--- src/rtl/misr_sig_gen_pkg.sv ---
// Shared types for the signature generator: FSM state encoding and a table
// of default feedback polynomials indexed by signature width.
package misr_sig_gen_pkg;

    typedef enum logic [1:0] {
        ST_IDLE = 2'd0,
        ST_RUN  = 2'd1,
        ST_DONE = 2'd2
    } state_e;

    // Bit k set means sig[W-1] is fed back into bit k; bit 0 is always fed.
    function automatic logic [63:0] default_poly(input int w);
        logic [63:0] p;
        case (w)
            2:       p = 64'h3;
            3:       p = 64'h3;
            4:       p = 64'h3;
            5:       p = 64'h5;
            6:       p = 64'h3;
            7:       p = 64'h3;
            8:       p = 64'h1D;
            16:      p = 64'h100B;
            32:      p = 64'h0040_0007;
            default: p = 64'h3;
        endcase
        return p;
    endfunction

endpackage

--- src/rtl/misr_sig_gen_lfsr_step.sv ---
// One Galois LFSR step: shifts sig up by one, folds the top bit back through
// POLY and XORs up to N_IN parallel data bits into the low end.
module lfsr_step
    import misr_sig_gen_pkg::*;
#(
    parameter int             W    = 8,
    parameter int             N_IN = 1,
    parameter logic [W-1:0]   POLY = W'(default_poly(W))
) (
    input  logic [W-1:0]    sig,
    input  logic [N_IN-1:0] d,
    output logic [W-1:0]    nxt
);

    logic [W-1:0] d_w;
    logic         f;

    always_comb begin
        d_w            = '0;
        d_w[N_IN-1:0]  = d;
        f              = sig[W-1];
        nxt            = '0;
        nxt[0]         = f ^ d_w[0];
        for (int k = 1; k < W; k++) begin
            nxt[k] = sig[k-1] ^ (POLY[k] & f) ^ d_w[k];
        end
    end

endmodule

--- src/rtl/misr_sig_gen.sv ---
// Signature register for the self-test path: compresses din (or free-runs)
// for len steps, then compares the result against expect_sig.
module misr_sig_gen
    import misr_sig_gen_pkg::*;
#(
    parameter int           W     = 8,
    parameter logic [W-1:0] POLY  = W'(default_poly(W)),
    parameter int           N_IN  = 1,
    parameter logic [W-1:0] SEED  = {W{1'b1}},
    parameter int           CNT_W = 16
) (
    input  logic             clk,
    input  logic             rst,
    input  logic             mode,
    input  logic             seed_ld,
    input  logic [W-1:0]     seed,
    input  logic             start,
    input  logic [CNT_W-1:0] len,
    input  logic             in_valid,
    input  logic [N_IN-1:0]  din,
    input  logic [W-1:0]     expect_sig,
    output logic [W-1:0]     sig,
    output logic             busy,
    output logic             done,
    output logic             match,
    output logic [1:0]       state_dbg
);

    // Handshake: a step is taken on every rising edge where in_valid=1 while
    // busy=1; there is no back-pressure, the register always accepts a step.

    state_e           state_q, state_d;
    logic [W-1:0]     sig_q, sig_d;
    logic [CNT_W-1:0] cnt_q, cnt_d;
    logic             mode_q, mode_d;
    logic             match_q, match_d;
    logic [N_IN-1:0]  din_gated;
    logic [W-1:0]     sig_step;

    // Generate mode runs the same recurrence with the data term forced to zero.
    assign din_gated = mode_q ? '0 : din;

    lfsr_step #(
        .W    (W),
        .N_IN (N_IN),
        .POLY (POLY)
    ) u_step (
        .sig (sig_q),
        .d   (din_gated),
        .nxt (sig_step)
    );

    always_ff @(posedge clk or posedge rst) begin
        if (rst) begin
            state_q <= ST_IDLE;
            sig_q   <= SEED;
            cnt_q   <= '0;
            mode_q  <= 1'b0;
            match_q <= 1'b0;
        end else begin
            state_q <= state_d;
            sig_q   <= sig_d;
            cnt_q   <= cnt_d;
            mode_q  <= mode_d;
            match_q <= match_d;
        end
    end

    always_comb begin
        state_d = state_q;
        sig_d   = sig_q;
        cnt_d   = cnt_q;
        mode_d  = mode_q;
        match_d = match_q;
        case (state_q)
            ST_IDLE: begin
                if (seed_ld) begin
                    sig_d = seed;
                end
                if (start) begin
                    mode_d  = mode;
                    cnt_d   = len;
                    match_d = 1'b0;
                    state_d = (len != '0) ? ST_RUN : ST_DONE;
                end
            end
            ST_RUN: begin
                if (in_valid) begin
                    sig_d = sig_step;
                    cnt_d = cnt_q - CNT_W'(1);
                    if (cnt_q == CNT_W'(1)) begin
                        state_d = ST_DONE;
                    end
                end
            end
            ST_DONE: begin
                match_d = (sig_q == expect_sig);
                state_d = ST_IDLE;
            end
            default: begin
                state_d = ST_IDLE;
            end
        endcase
    end

    assign sig       = sig_q;
    assign busy      = (state_q == ST_RUN);
    assign done      = (state_q == ST_DONE);
    assign match     = match_q;
    assign state_dbg = state_q;

endmodule

--- config.mk ---
export PLATFORM = asap7
export DESIGN_NAME = misr_sig_gen
export DESIGN_NICKNAME = d
export VERILOG_FILES = /design/src/rtl/misr_sig_gen_pkg.sv /design/src/rtl/misr_sig_gen_lfsr_step.sv /design/src/rtl/misr_sig_gen.sv
export SDC_FILE = /design/constraint.sdc
export NUM_CORES = 1
export LEC_CHECK = 0
export ABC_AREA = 1
export BUFFER_PORTS_ARGS = -buffer_cell BUFx2_ASAP7_75t_R
export CAP_MARGIN = 25
export CORE_ASPECT_RATIO = 0.75
export CORE_UTILIZATION = 45
export CORNER = TC
export CTS_CLUSTER_DIAMETER = 15
export DETAILED_ROUTE_END_ITERATION = 6
export HOLD_SLACK_MARGIN = 8.0
export PLACE_DENSITY = 0.69
export SLEW_MARGIN = 20
export SYNTH_ARGS = -nofsm -noshare
export SYNTH_HDL_FRONTEND = slang
export SYNTH_SLANG_ARGS = --single-unit
--- constraint.sdc ---
# times in ps, capacitances in fF
create_clock -name clk -period 348 [get_ports clk]
set_input_delay 17.4 -clock clk [delete_from_list [all_inputs] [get_ports clk]]
set_output_delay 17.4 -clock clk [all_outputs]
set_load 5 [all_outputs]
After elaboration in Yosys (flattened, before gate mapping). Index checks and enable logic that the tools add are counted.

Bits in registers: 28. Bits in latches: 0. Bits in writable memories: 0. ROM bits: 0. Input port bits: 39. Output and inout port bits: 13. Logic and storage cells: 41. Memories kept: 0.

Add/sub/neg operators: 1. Multiply operators: 0. Divide/modulo/power cells: 0. Order comparisons: 0. Equality and inequality tests: 8. Shift-type cells: 0. Muxes and demuxes: 14. Bitwise operators: 4. Reductions and logical operators: 9.

Operators by type and width (number): $mux W16 (2); $pmux W16 S2 (1); $eq A16 B1 Y1 const B (1); $mux W8 (2); $pmux W8 S2 (1); $reduce_bool A16 Y1 (1); $sub A16 B1 Y16 const B (1); $reduce_and A3 Y1 (3); $eq A8 B8 Y1 (1); $mux W2 (4); $ne A2 B2 Y1 const B (3); $pmux W2 S2 (1); $reduce_and A2 Y1 (2); $reduce_bool A2 Y1 (2); $xor A1 B1 Y1 (4); $eq A2 B1 Y1 const B (1); $eq A2 B2 Y1 const B (1); $logic_not A2 Y1 (1); $mux W1 (2); $ne A2 B1 Y1 const B (1); $pmux W1 S2 (1).

Longest topological paths before layout. Gate-level depths: netlist (run 1).

Depth after elaboration: 4. Mapped depth: 8. Mapped depth without buffers: 8.

Modules after synthesis. Synthesis (run 1) repeated with hierarchy kept, for this count alone.

Cells, all modules: 284. Area, all modules: 33.315 µm².

Modules (own cells, without submodules): misr_sig_gen (instances 1, cells each 276, area an instance 32.382 µm², seq. area each 10.614 µm²); lfsr_step (instances 1, cells each 8, area an instance 0.933 µm², seq. area each 0.000 µm²).

Least setup slack after synthesis (run 1). Ideal clock, no wire load.

Path kind: register -> register. From: register state_q[0], in the netlist state_dbg[0]. To: register cnt_q[9]. Library setup time: 24.0 ps. Arrival time: 258.0 ps. Required time: 324.0 ps. Path slack: 65.9 ps. Cell stages (with the launch flop): 8. Path buffers: 1. Clock period less this slack: 282.1 ps. Cells stage by stage: DFFASRHQNx1 INVx3 NAND2x2 INVx2 BUFx3 NAND2x1 AOI21x1 AOI21x1.

Longest elaborated chain between the ends: 3. Elaborated cells between the ends (all ways): 7. Classes of those cells: 3 x eq/ne; 1 x mux; 3 x reduce/logical.

Ends and longest elaborated chain: start, declared (RTL line misr_sig_gen.sv:32) `state_e state_q, state_d;`; start signal, assigned (RTL line misr_sig_gen.sv:61) `state_q <= state_d;`; $eq A2 B1 Y1 (*); named net busy (RTL line misr_sig_gen.sv:23) `output logic busy,`; $ne A2 B2 Y1 (no source line) or $reduce_bool A2 Y1 (tied branches); $reduce_and A3 Y1 (no source line); end signal, assigned (RTL line misr_sig_gen.sv:63) `cnt_q <= cnt_d;`; end, declared (RTL line misr_sig_gen.sv:34) `logic [CNT_W-1:0] cnt_q, cnt_d;`.

Mark *: on every way through the listed nets, which the timed path passes. The rest lies on a longest branch. A chain may end at the register's enable or synchronous reset.

Worst setup path after layout (run 1).
From: register state_q[0], in the netlist state_dbg[0]. To: output port busy.

Longest elaborated chain between the ends: 1.

Ends and longest elaborated chain: $eq A2 B1 Y1 (RTL line misr_sig_gen.sv:107) `assign busy = (state_q == ST_RUN);`; end, declared (RTL line misr_sig_gen.sv:23).

Every way passes these cells.

==> flow_metrics.tcl, run 1 <==
set metrics [dict create \
    die_w_um 11.9 \
    power.density_nw_per_um2 19800 \
    grt_max_degree 25 \
    clockPowerShare_pct 4.9 \
    synthCells 282 \
    ioPinCount 52 \
    cts_max_level 1 \
    wl_m3_um 314 \
    n_antenna_cell 0 \
    p_leak_nw 27.9 \
    numCtsBuffers 3 \
    swShare_pct 51.6 \
    status "completed" \
    p_switching_mw 0.434 \
    wl_m4_um 55 \
    rsz0062_at_grt "false" \
    final_util_pct 58.9 \
    rows 27 \
    hold_viol_final 0 \
    startpoint "state_dbg[0]" \
    track_usage_pct 7.94 \
    yosys.area.top_type_share_pct 32.0 \
    synth_area_leaders "DFFASRHQNx1 (32%), NAND2x1 (14%), NOR2x1 (9.7%), AO21x1 (8.4%), INVx1 (6.1%)" \
    maxCapViolations 0 \
    min_from "len[7]" \
    core_area_um2 72.0 \
    period_minus_slack_ps 312 \
    cts_setup_buffers 0 \
    yosys.area_share.simple_pct 32.1 \
    cts-resized-gates 0 \
    setup.worst_path.end_class "output pin" \
    wl_per_cell_um 1.55 \
    seqCellArea_um2 10.6 \
    layout-drive-gt1-share_pct 30.4 \
    ir_drop_mv 5.98 \
    wl_m2_um 294 \
    syn_area_um2 33.2 \
    hold_path.class "in -> reg" \
    drtAntennaViolNets 0 \
    yosysWarningCount 1 \
    ctsRootBufferMaster "BUFx2" \
    holdWs_ps 7.97 \
    synth_compound_area_share_pct 23.7 \
    grt_pass1_wl_um 1150 \
    clk_pin_slew_ps 51 \
    final_cell_mix "BUFx2 (91), NAND2x1 (54), INVx1 (46), NOR2x1 (37), AO21x1 (32)" \
    multiInputGateArea_um2 19.8 \
    via_count 2762 \
    post-route-drc-count 0 \
    ys_types 26 \
    ff2ff_setup_slack_ps 38 \
    dieHeight_um 9.44 \
    cts_tree "done" \
    first_pass_iters 2 \
    dp.final_hpwl_um 552 \
    start_util_pct 46.1 \
    routed_wl_um 699 \
    comb_power_share_pct 67.5 \
    tightest_slew_ps 176 \
    clk_latency_ps 54 \
    startpoint_type "flop" \
    slew_headroom_pct 45.0 \
    vias_per_cell 6.11 \
    avgSynthCellArea_um2 0.118 \
    intPower_mw 0.406 \
    fin_crit_sh_pct 89.7 \
    ctsHoldBuffers 37 \
    mostFrequentLayoutCell "BUFx2" \
    r2r-start "state_dbg[0]" \
    numClockSinks 28 \
    synth_fa_ha_area_share_pct 0 \
    cts_buffer_depth 2 \
    timing.rr.end "cnt_q[12]" \
    place.gp.congestion 0.571 \
    port_buffers 51 \
    yosysTopAreaCell "DFFASRHQNx1" \
    fmax_mhz 3210 \
    crit_type "reg -> out" \
    yosysSeqAreaShare_pct 32.0 \
    grt-ovfl-total 0 \
    synth_comb_area_leader "simple AND/OR/NAND/NOR gates" \
    die_area_um2 112 \
    slew_violations 0 \
    min_delay_path_depth 5 \
    sequentialPowerShare_pct 27.6 \
    crit_fanout 24 \
    grt_pass1_vias 2604 \
    drtIter0Drc 43 \
    synthToLayoutAreaGrowth_pct 27.8 \
    cp.arrival_ps 295 \
    clock_skew_ps 5.87 \
    final_nets 438 \
    tns_ps 0 \
    fillers 433 \
    synthXorXnorAreaFrac_pct 3.86 \
    setup-violations-final 0 \
    ys_ff_latch 28 \
    critical_path.endpoint "busy" \
    ff2ff_path_depth 7 \
    required_ps 331 \
]
-- worst max-delay path, stage by stage (launching register included) --
cell,delay (ps)
DFFASRHQNx1,96
INVx3,20
NAND2x2,19
INVx2,55
BUFx2,47
-- state kept, by name, indices dropped and copies added (netlist names) --
signal and cells:
mode_q 1, state_dbg 2, match 1, cnt_q 16, sig 8
-- cell usage after synthesis, drive strengths merged --
cell,count
OAI22,3
INV,49
TIEHI,1
OR2,1
BUF,6
AO21,32
OAI21,17
NOR2,39
AND3,5
NAND2,55
AOI22,2
NAND3,4
AOI21,12
XNOR2,4
XOR2,4
AND4,4
AND2,5
DFFASRHQN,28
OA21,6
AOI211,2
OR3,3
-- cell type report --
type,count,share of cell area (%)
clock buffers,3,0.515
clock inverters,1,0.172
inverters,49,5.22
multi-input cells,198,46.7
flip-flops and latches,28,25.0
well taps,54,3.71
tie cells,28,2.89
repair buffers,91,15.7
-- logic make-up after synthesis --
kind of cell / after synthesis
AOI/OAI and AO/OA: 74
other: 1
DFF: 28
xor gates and xnor gates: 8
and+or+nand+nor: 116
buffers and inverters: 55
-- layer usage --
metal | track usage (%) | part of all wire (%) | vias to the layer above
M7 | 0 | 0 | -
M1 | - | - | 1094
M4 | 2.40 | 7.9 | 34
M6 | 0 | 0 | 0
M5 | 2.58 | 4.9 | 0
M2 | 19.4 | 42 | 1495
M3 | 14.5 | 45 | 139
-- how the worst min path moves through the flow --
stage | slack (ps) | end
6_report | 8 | cnt_q[7]
5_1_grt | 8 | cnt_q[7]
4_1_cts | 9 | cnt_q[7]
3_5_place_dp | 42 | mode_q
3_3_place_gp | 44 | mode_q
2_1_floorplan | 24 | cnt_q[8]
-- through the flow --
step / cells / setup slack (ps) / cell area [um^2] / power [mW]
2_1_floorplan: 309 / 65.9 / 34.4 / 0.716
3_3_place_gp: 411 / 50.9 / 39.4 / 0.785
6_report: 452 / 36.0 / 42.4 / 0.840
4_1_cts: 452 / 33.9 / 42.4 / 0.840
5_1_grt: 452 / 21.5 / 42.4 / 0.872
3_5_place_dp: 411 / 43.4 / 39.4 / 0.790
-- power by group through the flow --
stage          Sequential (mW)  Combinational (mW)  Clock (mW)
2_1_floorplan            0.224               0.492           0
3_3_place_gp             0.235               0.550           0
3_5_place_dp             0.235               0.555           0
4_1_cts                  0.231               0.567      0.0415
5_1_grt                  0.236               0.593      0.0434
6_report                 0.232               0.567      0.0409
No activity file was read; power rests on OpenSTA's default activity.
==> run 2: changes to the inputs <==
==> constraint.sdc (replaced) <==
# times in ps, capacitances in fF
create_clock -name clk -period 348 [get_ports clk]
set_input_delay 0 -clock clk [delete_from_list [all_inputs] [get_ports clk]]
set_output_delay 0 -clock clk [all_outputs]
set_load 5 [all_outputs]
==> run 2 against run 1 <==
  * Cell area rose by 7.0%
  * Routed wire length grew 3.4%
  * Clock skew grew 1.0 ps
  * Register-to-register slack got worse by 12 ps
  * Critical path depth increased by 4
  * Worst hold slack improved by 1.3 ps
  * Global-route usage rose by 0.30 points
  * Flip-flop and latch count unchanged
  * Sequential power hardly changed
  * Via count up 3.4%
  * Critical endpoint is now cnt_q[8]
==> flow_metrics.tcl, run 2 (synthesized netlist as in run 1, its figures left out) <==
set metrics [dict create \
    setup.worst_path.end_class "flop" \
    ioPinCount 52 \
    final_util_pct 63.0 \
    hold_viol_final 0 \
    vias_per_cell 5.79 \
    routed_wl_um 723 \
    numCtsBuffers 3 \
    fin_crit_sh_pct 92.7 \
    track_usage_pct 8.23 \
    total_power_mw 0.887 \
    cp.arrival_ps 362 \
    drtAntennaViolNets 0 \
    maxCapViolations 0 \
    final_nets 479 \
    mostFrequentLayoutCell "BUFx2" \
    place_area_um2 39.4 \
    grt_pass1_vias 2743 \
    port_buffers 51 \
    synthToLayoutAreaGrowth_pct 36.8 \
    rows 27 \
    ctsRootBufferMaster "BUFx2" \
    cts_max_level 1 \
    grt-ovfl-total 0 \
    fillers 436 \
    largest_register_ffs 16 \
    clock_skew_ps 6.88 \
    n_antenna_cell 0 \
    startpoint "state_dbg[0]" \
    cts_buffer_depth 2 \
    setup_ws_ps 25.3 \
    numClockSinks 28 \
    required_ps 388 \
    min_from "len[5]" \
    die_area_um2 112 \
    core_area_um2 72.0 \
    holdWs_ps 9.23 \
    wl_m2_um 310 \
    cts_tree "done" \
    period_minus_slack_ps 323 \
    largest_register "cnt_q" \
    place.gp.congestion 0.583 \
    wl_m4_um 56 \
    startpoint_type "flop" \
    seqCellArea_um2 10.6 \
    place_ws_ps 44.5 \
    grt_max_degree 25 \
    grt_pass1_wl_um 1190 \
    layout-drive-gt1-share_pct 36.9 \
    place_inst 411 \
    stdcell_area_um2 45.4 \
    tns_ps 0 \
    dieHeight_um 9.44 \
    cts-resized-gates 0 \
    layout.cells.non_filler 493 \
    crit_type "reg -> reg" \
    rsz0062_at_grt "false" \
    r2r-start "state_dbg[0]" \
    post-route-drc-count 0 \
    dp.final_hpwl_um 547 \
    power.density_nw_per_um2 19500 \
    p_leak_nw 30.9 \
    slew_headroom_pct 43.3 \
    slew_violations 0 \
    multiInputGateArea_um2 19.8 \
    first_pass_iters 3 \
    crit_fanout 18 \
    setup-violations-final 0 \
    tightest_slew_ps 181 \
    die_w_um 11.9 \
    wl_m3_um 320 \
    wl_per_cell_um 1.47 \
    status "completed" \
    clk_pin_slew_ps 51 \
    final_cell_mix "BUFx2 (132), NAND2x1 (54), INVx1 (46), NOR2x1 (37), AO21x1 (32)" \
    clk_latency_ps 54 \
    fmax_mhz 3100 \
    start_util_pct 46.1 \
    drtIter0Drc 76 \
    ir_drop_mv 6.39 \
    via_count 2856 \
    hold_path.class "in -> reg" \
]
-- run 2: cell types whose count changed in the layout (fill, tap and decap cells not counted), sizes merged --
cell	previous run	this run
BUF	94	135
-- run 2: power breakdown --
| part | total [mW] | internal, mW | switching, mW | leakage (nW) |
|---|---|---|---|---|
| Sequential | 0.232 | 0.163 | 0.0687 | 4.94 |
| Clock | 0.0402 | 0.0103 | 0.0299 | 0.281 |
| Combinational | 0.615 | 0.269 | 0.346 | 25.6 |
| Total | 0.887 | 0.443 | 0.444 | 30.9 |
-- run 2: final cells by class --
cell class,instances,share of cell area (%)
inverter,49,4.88
clock buffer,3,0.482
timing repair buffer,132,21.3
clock inverter,1,0.161
tie,28,2.70
tap,54,3.47
multi-input combinational,198,43.7
sequential,28,23.4
-- run 2: worst max-delay path, cell delays in order (launching register included) --
cell and delay, ps:
DFFASRHQNx1 95, INVx3 19, NAND2x2 19, NOR2x2 19
NOR2x2 38, AOI21x1 55, NAND2x1 19, OAI22x1 14
BUFx2 23
-- run 2: final timing paths --
path	endpoint	slack (ps)	cells after the start
setup / recovery	cnt_q[8]	25	8
hold / removal	cnt_q[5]	9	6
setup reg to reg	cnt_q[8]	25	8
hold reg to reg	cnt_q[5]	63	1
max in group asynchronous	cnt_q[14]	239	5
min in group asynchronous	mode_q	12	4
-- run 2: what timing repair did --
| action | 4_1_cts | 5_1_grt |
|---|---|---|
| hold buffers | 78 | 0 |
| hold endpoints to repair | 41 | 0 |
| setup buffers | 0 | 0 |
-- run 2: per-layer routing --
layer / vias up / GRT usage [%] / part of all wire (%)
M1: 1176 / - / -
M2: 1518 / 20.1 / 43
M3: 124 / 15.0 / 44
M4: 38 / 2.44 / 7.7
M5: 0 / 2.84 / 4.8
M6: 0 / 0 / 0
M7: - / 0 / 0
==> run 3: changes to the inputs <==
ABC_AREA = default   (was 1)
PLACE_DENSITY = 0.7   (was 0.69)
==> run 3 against run 2 <==
  * Final cell count shrank 20%
  * Synthesized cell count shrank 29%
  * Global-route usage grew 0.33 points
  * Clock power grew 18%
  * Largest cell class unchanged
  * Clock skew shrank 0.66 ps
  * Flip-flop and latch count is the same
  * Sequential share of layout area grew 3.5 points
==> flow_metrics.tcl, run 3 <==
set metrics [dict create \
    status "completed" \
    grt-ovfl-total 0 \
    ctsRootBufferMaster "BUFx2" \
    mostFrequentLayoutCell "BUFx2" \
    cts-resized-gates 0 \
    die_area_um2 99.0 \
    fin_crit_sh_pct 85.7 \
    fmax_mhz 3350 \
    via_count 2551 \
    cts_setup_buffers 0 \
    final_cell_mix "BUFx2 (120), DFFASRHQNx1 (28), TIEHIx1 (28), AO21x1 (23), INVx1 (18)" \
    yosysTopAreaCell "DFFASRHQNx1" \
    drtAntennaViolNets 0 \
    clock_skew_ps 6.21 \
    routed_wl_um 674 \
    hold_path.class "in -> async" \
    slew_headroom_pct 34.1 \
    rows 25 \
    timing.rr.end "cnt_q[15]" \
    crit_chain "AND4x2, AND5x2, AND5x2, AOI22x1, BUFx2, OAI22x1" \
    async_flop_share_pct 100 \
    final_nets 384 \
    track_usage_pct 8.56 \
    startpoint_type "flop" \
    yosysSeqAreaShare_pct 37.5 \
    slew_violations 0 \
    dieHeight_um 8.87 \
    cpPeakStageDelay_ps 84 \
    cts_max_level 1 \
    port_buffers 51 \
    grt_pass1_vias 2376 \
    period_minus_slack_ps 298 \
    cts_tree "done" \
    crit_fanout 7 \
    syn_area_um2 28.3 \
    largest_register "cnt_q" \
    critPathBufInv 1 \
    fillers 356 \
    ioPinCount 52 \
    synthToLayoutAreaGrowth_pct 39.5 \
    numCtsBuffers 3 \
    ff2ff_path_depth 6 \
    power.density_nw_per_um2 8630 \
    setup.worst_path.end_class "flop" \
    cts_buffer_depth 2 \
    start_util_pct 46.0 \
    rsz0062_at_grt "false" \
    grt_max_degree 42 \
    first_pass_iters 3 \
    yosysWarningCount 1 \
    crit_top_cell "AND5x2" \
    core_area_um2 61.6 \
    r2r-start "cnt_q[1]" \
    startpoint "cnt_q[1]" \
    ys_ff_latch 28 \
    slowest_stage "DFFASRHQNx1" \
    cp_top_family "simple AND/OR/NAND/NOR gates" \
    synthCells 201 \
    synth_ff_type "DFFASRHQNx1" \
    clk_latency_ps 53 \
    final_util_pct 64.1 \
    tightest_slew_ps 211 \
    yosys.area.top_type_share_pct 37.5 \
    hold_viol_final 0 \
    crit_type "reg -> reg" \
    ys_types 33 \
    required_ps 384 \
    ff2ff_setup_slack_ps 50 \
    n_antenna_cell 0 \
    die_w_um 11.2 \
    vias_per_cell 6.47 \
    wl_per_cell_um 1.71 \
    synth_area_leaders "DFFASRHQNx1 (37%), AO21x1 (7.1%), XOR2x2 (6.2%), AOI21x1 (6.2%), OA211x2 (4.5%)" \
    synth_common_cells "DFFASRHQNx1 (28), AO21x1 (23), INVx1 (18), AOI21x1 (15), AND3x1 (12)" \
    clk_pin_slew_ps 50 \
    place.gp.congestion 0.571 \
    synth_most_common_cell "DFFASRHQNx1" \
    p_leak_nw 32.2 \
    largest_register_ffs 16 \
    drtIter0Drc 73 \
    cp.arrival_ps 335 \
    numClockSinks 28 \
    setup-violations-final 0 \
    ir_drop_mv 2.61 \
    dp.final_hpwl_um 481 \
    maxCapViolations 0 \
    layout-drive-gt1-share_pct 51.5 \
    avgSynthCellArea_um2 0.141 \
    grt_pass1_wl_um 1090 \
    post-route-drc-count 0 \
    tns_ps 0 \
]
==> run 3: changes by cell type in the layout (fill, tap and decap cells not counted), moves of 11 or more <==
cell     change
OAI21x1     -13
BUFx2       -12
INVx1       -28
OA211x2     +11
NOR2x1      -37
NAND2x1     -46
==> run 3: worst max-delay path by stage <==
stage,endpoint,slack (ps),depth (start not counted)
final,cnt_q[15],50,6
after global routing,cnt_q[15],44,6
after CTS,cnt_q[15],54,6
after detailed placement,cnt_q[15],75,5
after global placement,cnt_q[9],74,5
after floorplan,cnt_q[15],86,5
==> run 3: layout make-up <==
type | instances | area, um^2 | area share [%]
Inverter | 19 | 0.875 | 2.21
Sequential cell | 28 | 10.6 | 26.9
Tie cell | 28 | 1.22 | 3.10
Multi-Input combinational cell | 143 | 15.9 | 40.1
Clock buffer | 4 | 0.394 | 0.996
Tap cell | 50 | 1.46 | 3.69
Timing Repair Buffer | 122 | 9.08 | 23.0
==> run 3: cells by family (layout without fill, tap and decap cells) <==
group / Yosys count / count (layout) / synth area share [%]
AO/OA/AOI/OAI: 77 / 77 / 30.0
AND/OR/NAND/NOR: 54 / 54 / 19.2
flip-flops: 28 / 28 / 37.5
other: 1 / 28 / 0.154
buffers and inverters: 29 / 145 / 6.38
XOR/XNOR: 12 / 12 / 6.79
==> run 3: through the flow <==
step,hold slack (ps),std cells,power [mW],area [um^2],setup WS [ps]
finish,7.64,394,0.341,39.5,49.6
global route,8.01,394,0.352,39.5,43.8
CTS,8.13,394,0.340,39.5,54.5
detailed placement,27.3,324,0.277,34.3,75.2
global placement,27.1,324,0.277,34.3,73.8
floorplan,5.19,228,0.248,29.5,86.5
==> run 3: timing repair <==
action	4_1_cts	5_1_grt
hold buffers	66	0
endpoints found under the setup margin	0	0
endpoints found under the hold margin	40	0
==> run 3: report_power, final <==
group | switching [mW] | total (mW) | leakage, nW | internal, mW
registers | 0.0307 | 0.143 | 5.09 | 0.113
clock network | 0.0289 | 0.0475 | 0.443 | 0.0186
logic | 0.0646 | 0.150 | 26.7 | 0.0857
==> run 3: per-layer routing <==
| metal | wire [um] | vias to the layer above | GRT usage, % |
|---|---|---|---|
| M1 | - | 989 | - |
| M2 | 260 | 1355 | 20.6 |
| M3 | 313 | 167 | 16.2 |
| M4 | 73 | 40 | 2.62 |
| M5 | 28 | 0 | 2.29 |
| M6 | 0 | 0 | 0 |
| M7 | 0 | - | 0 |
==> run 3: worst min-delay path: cells and delay by family <==
kind	cells	cell delay, ps
buffers and inverters	3	109
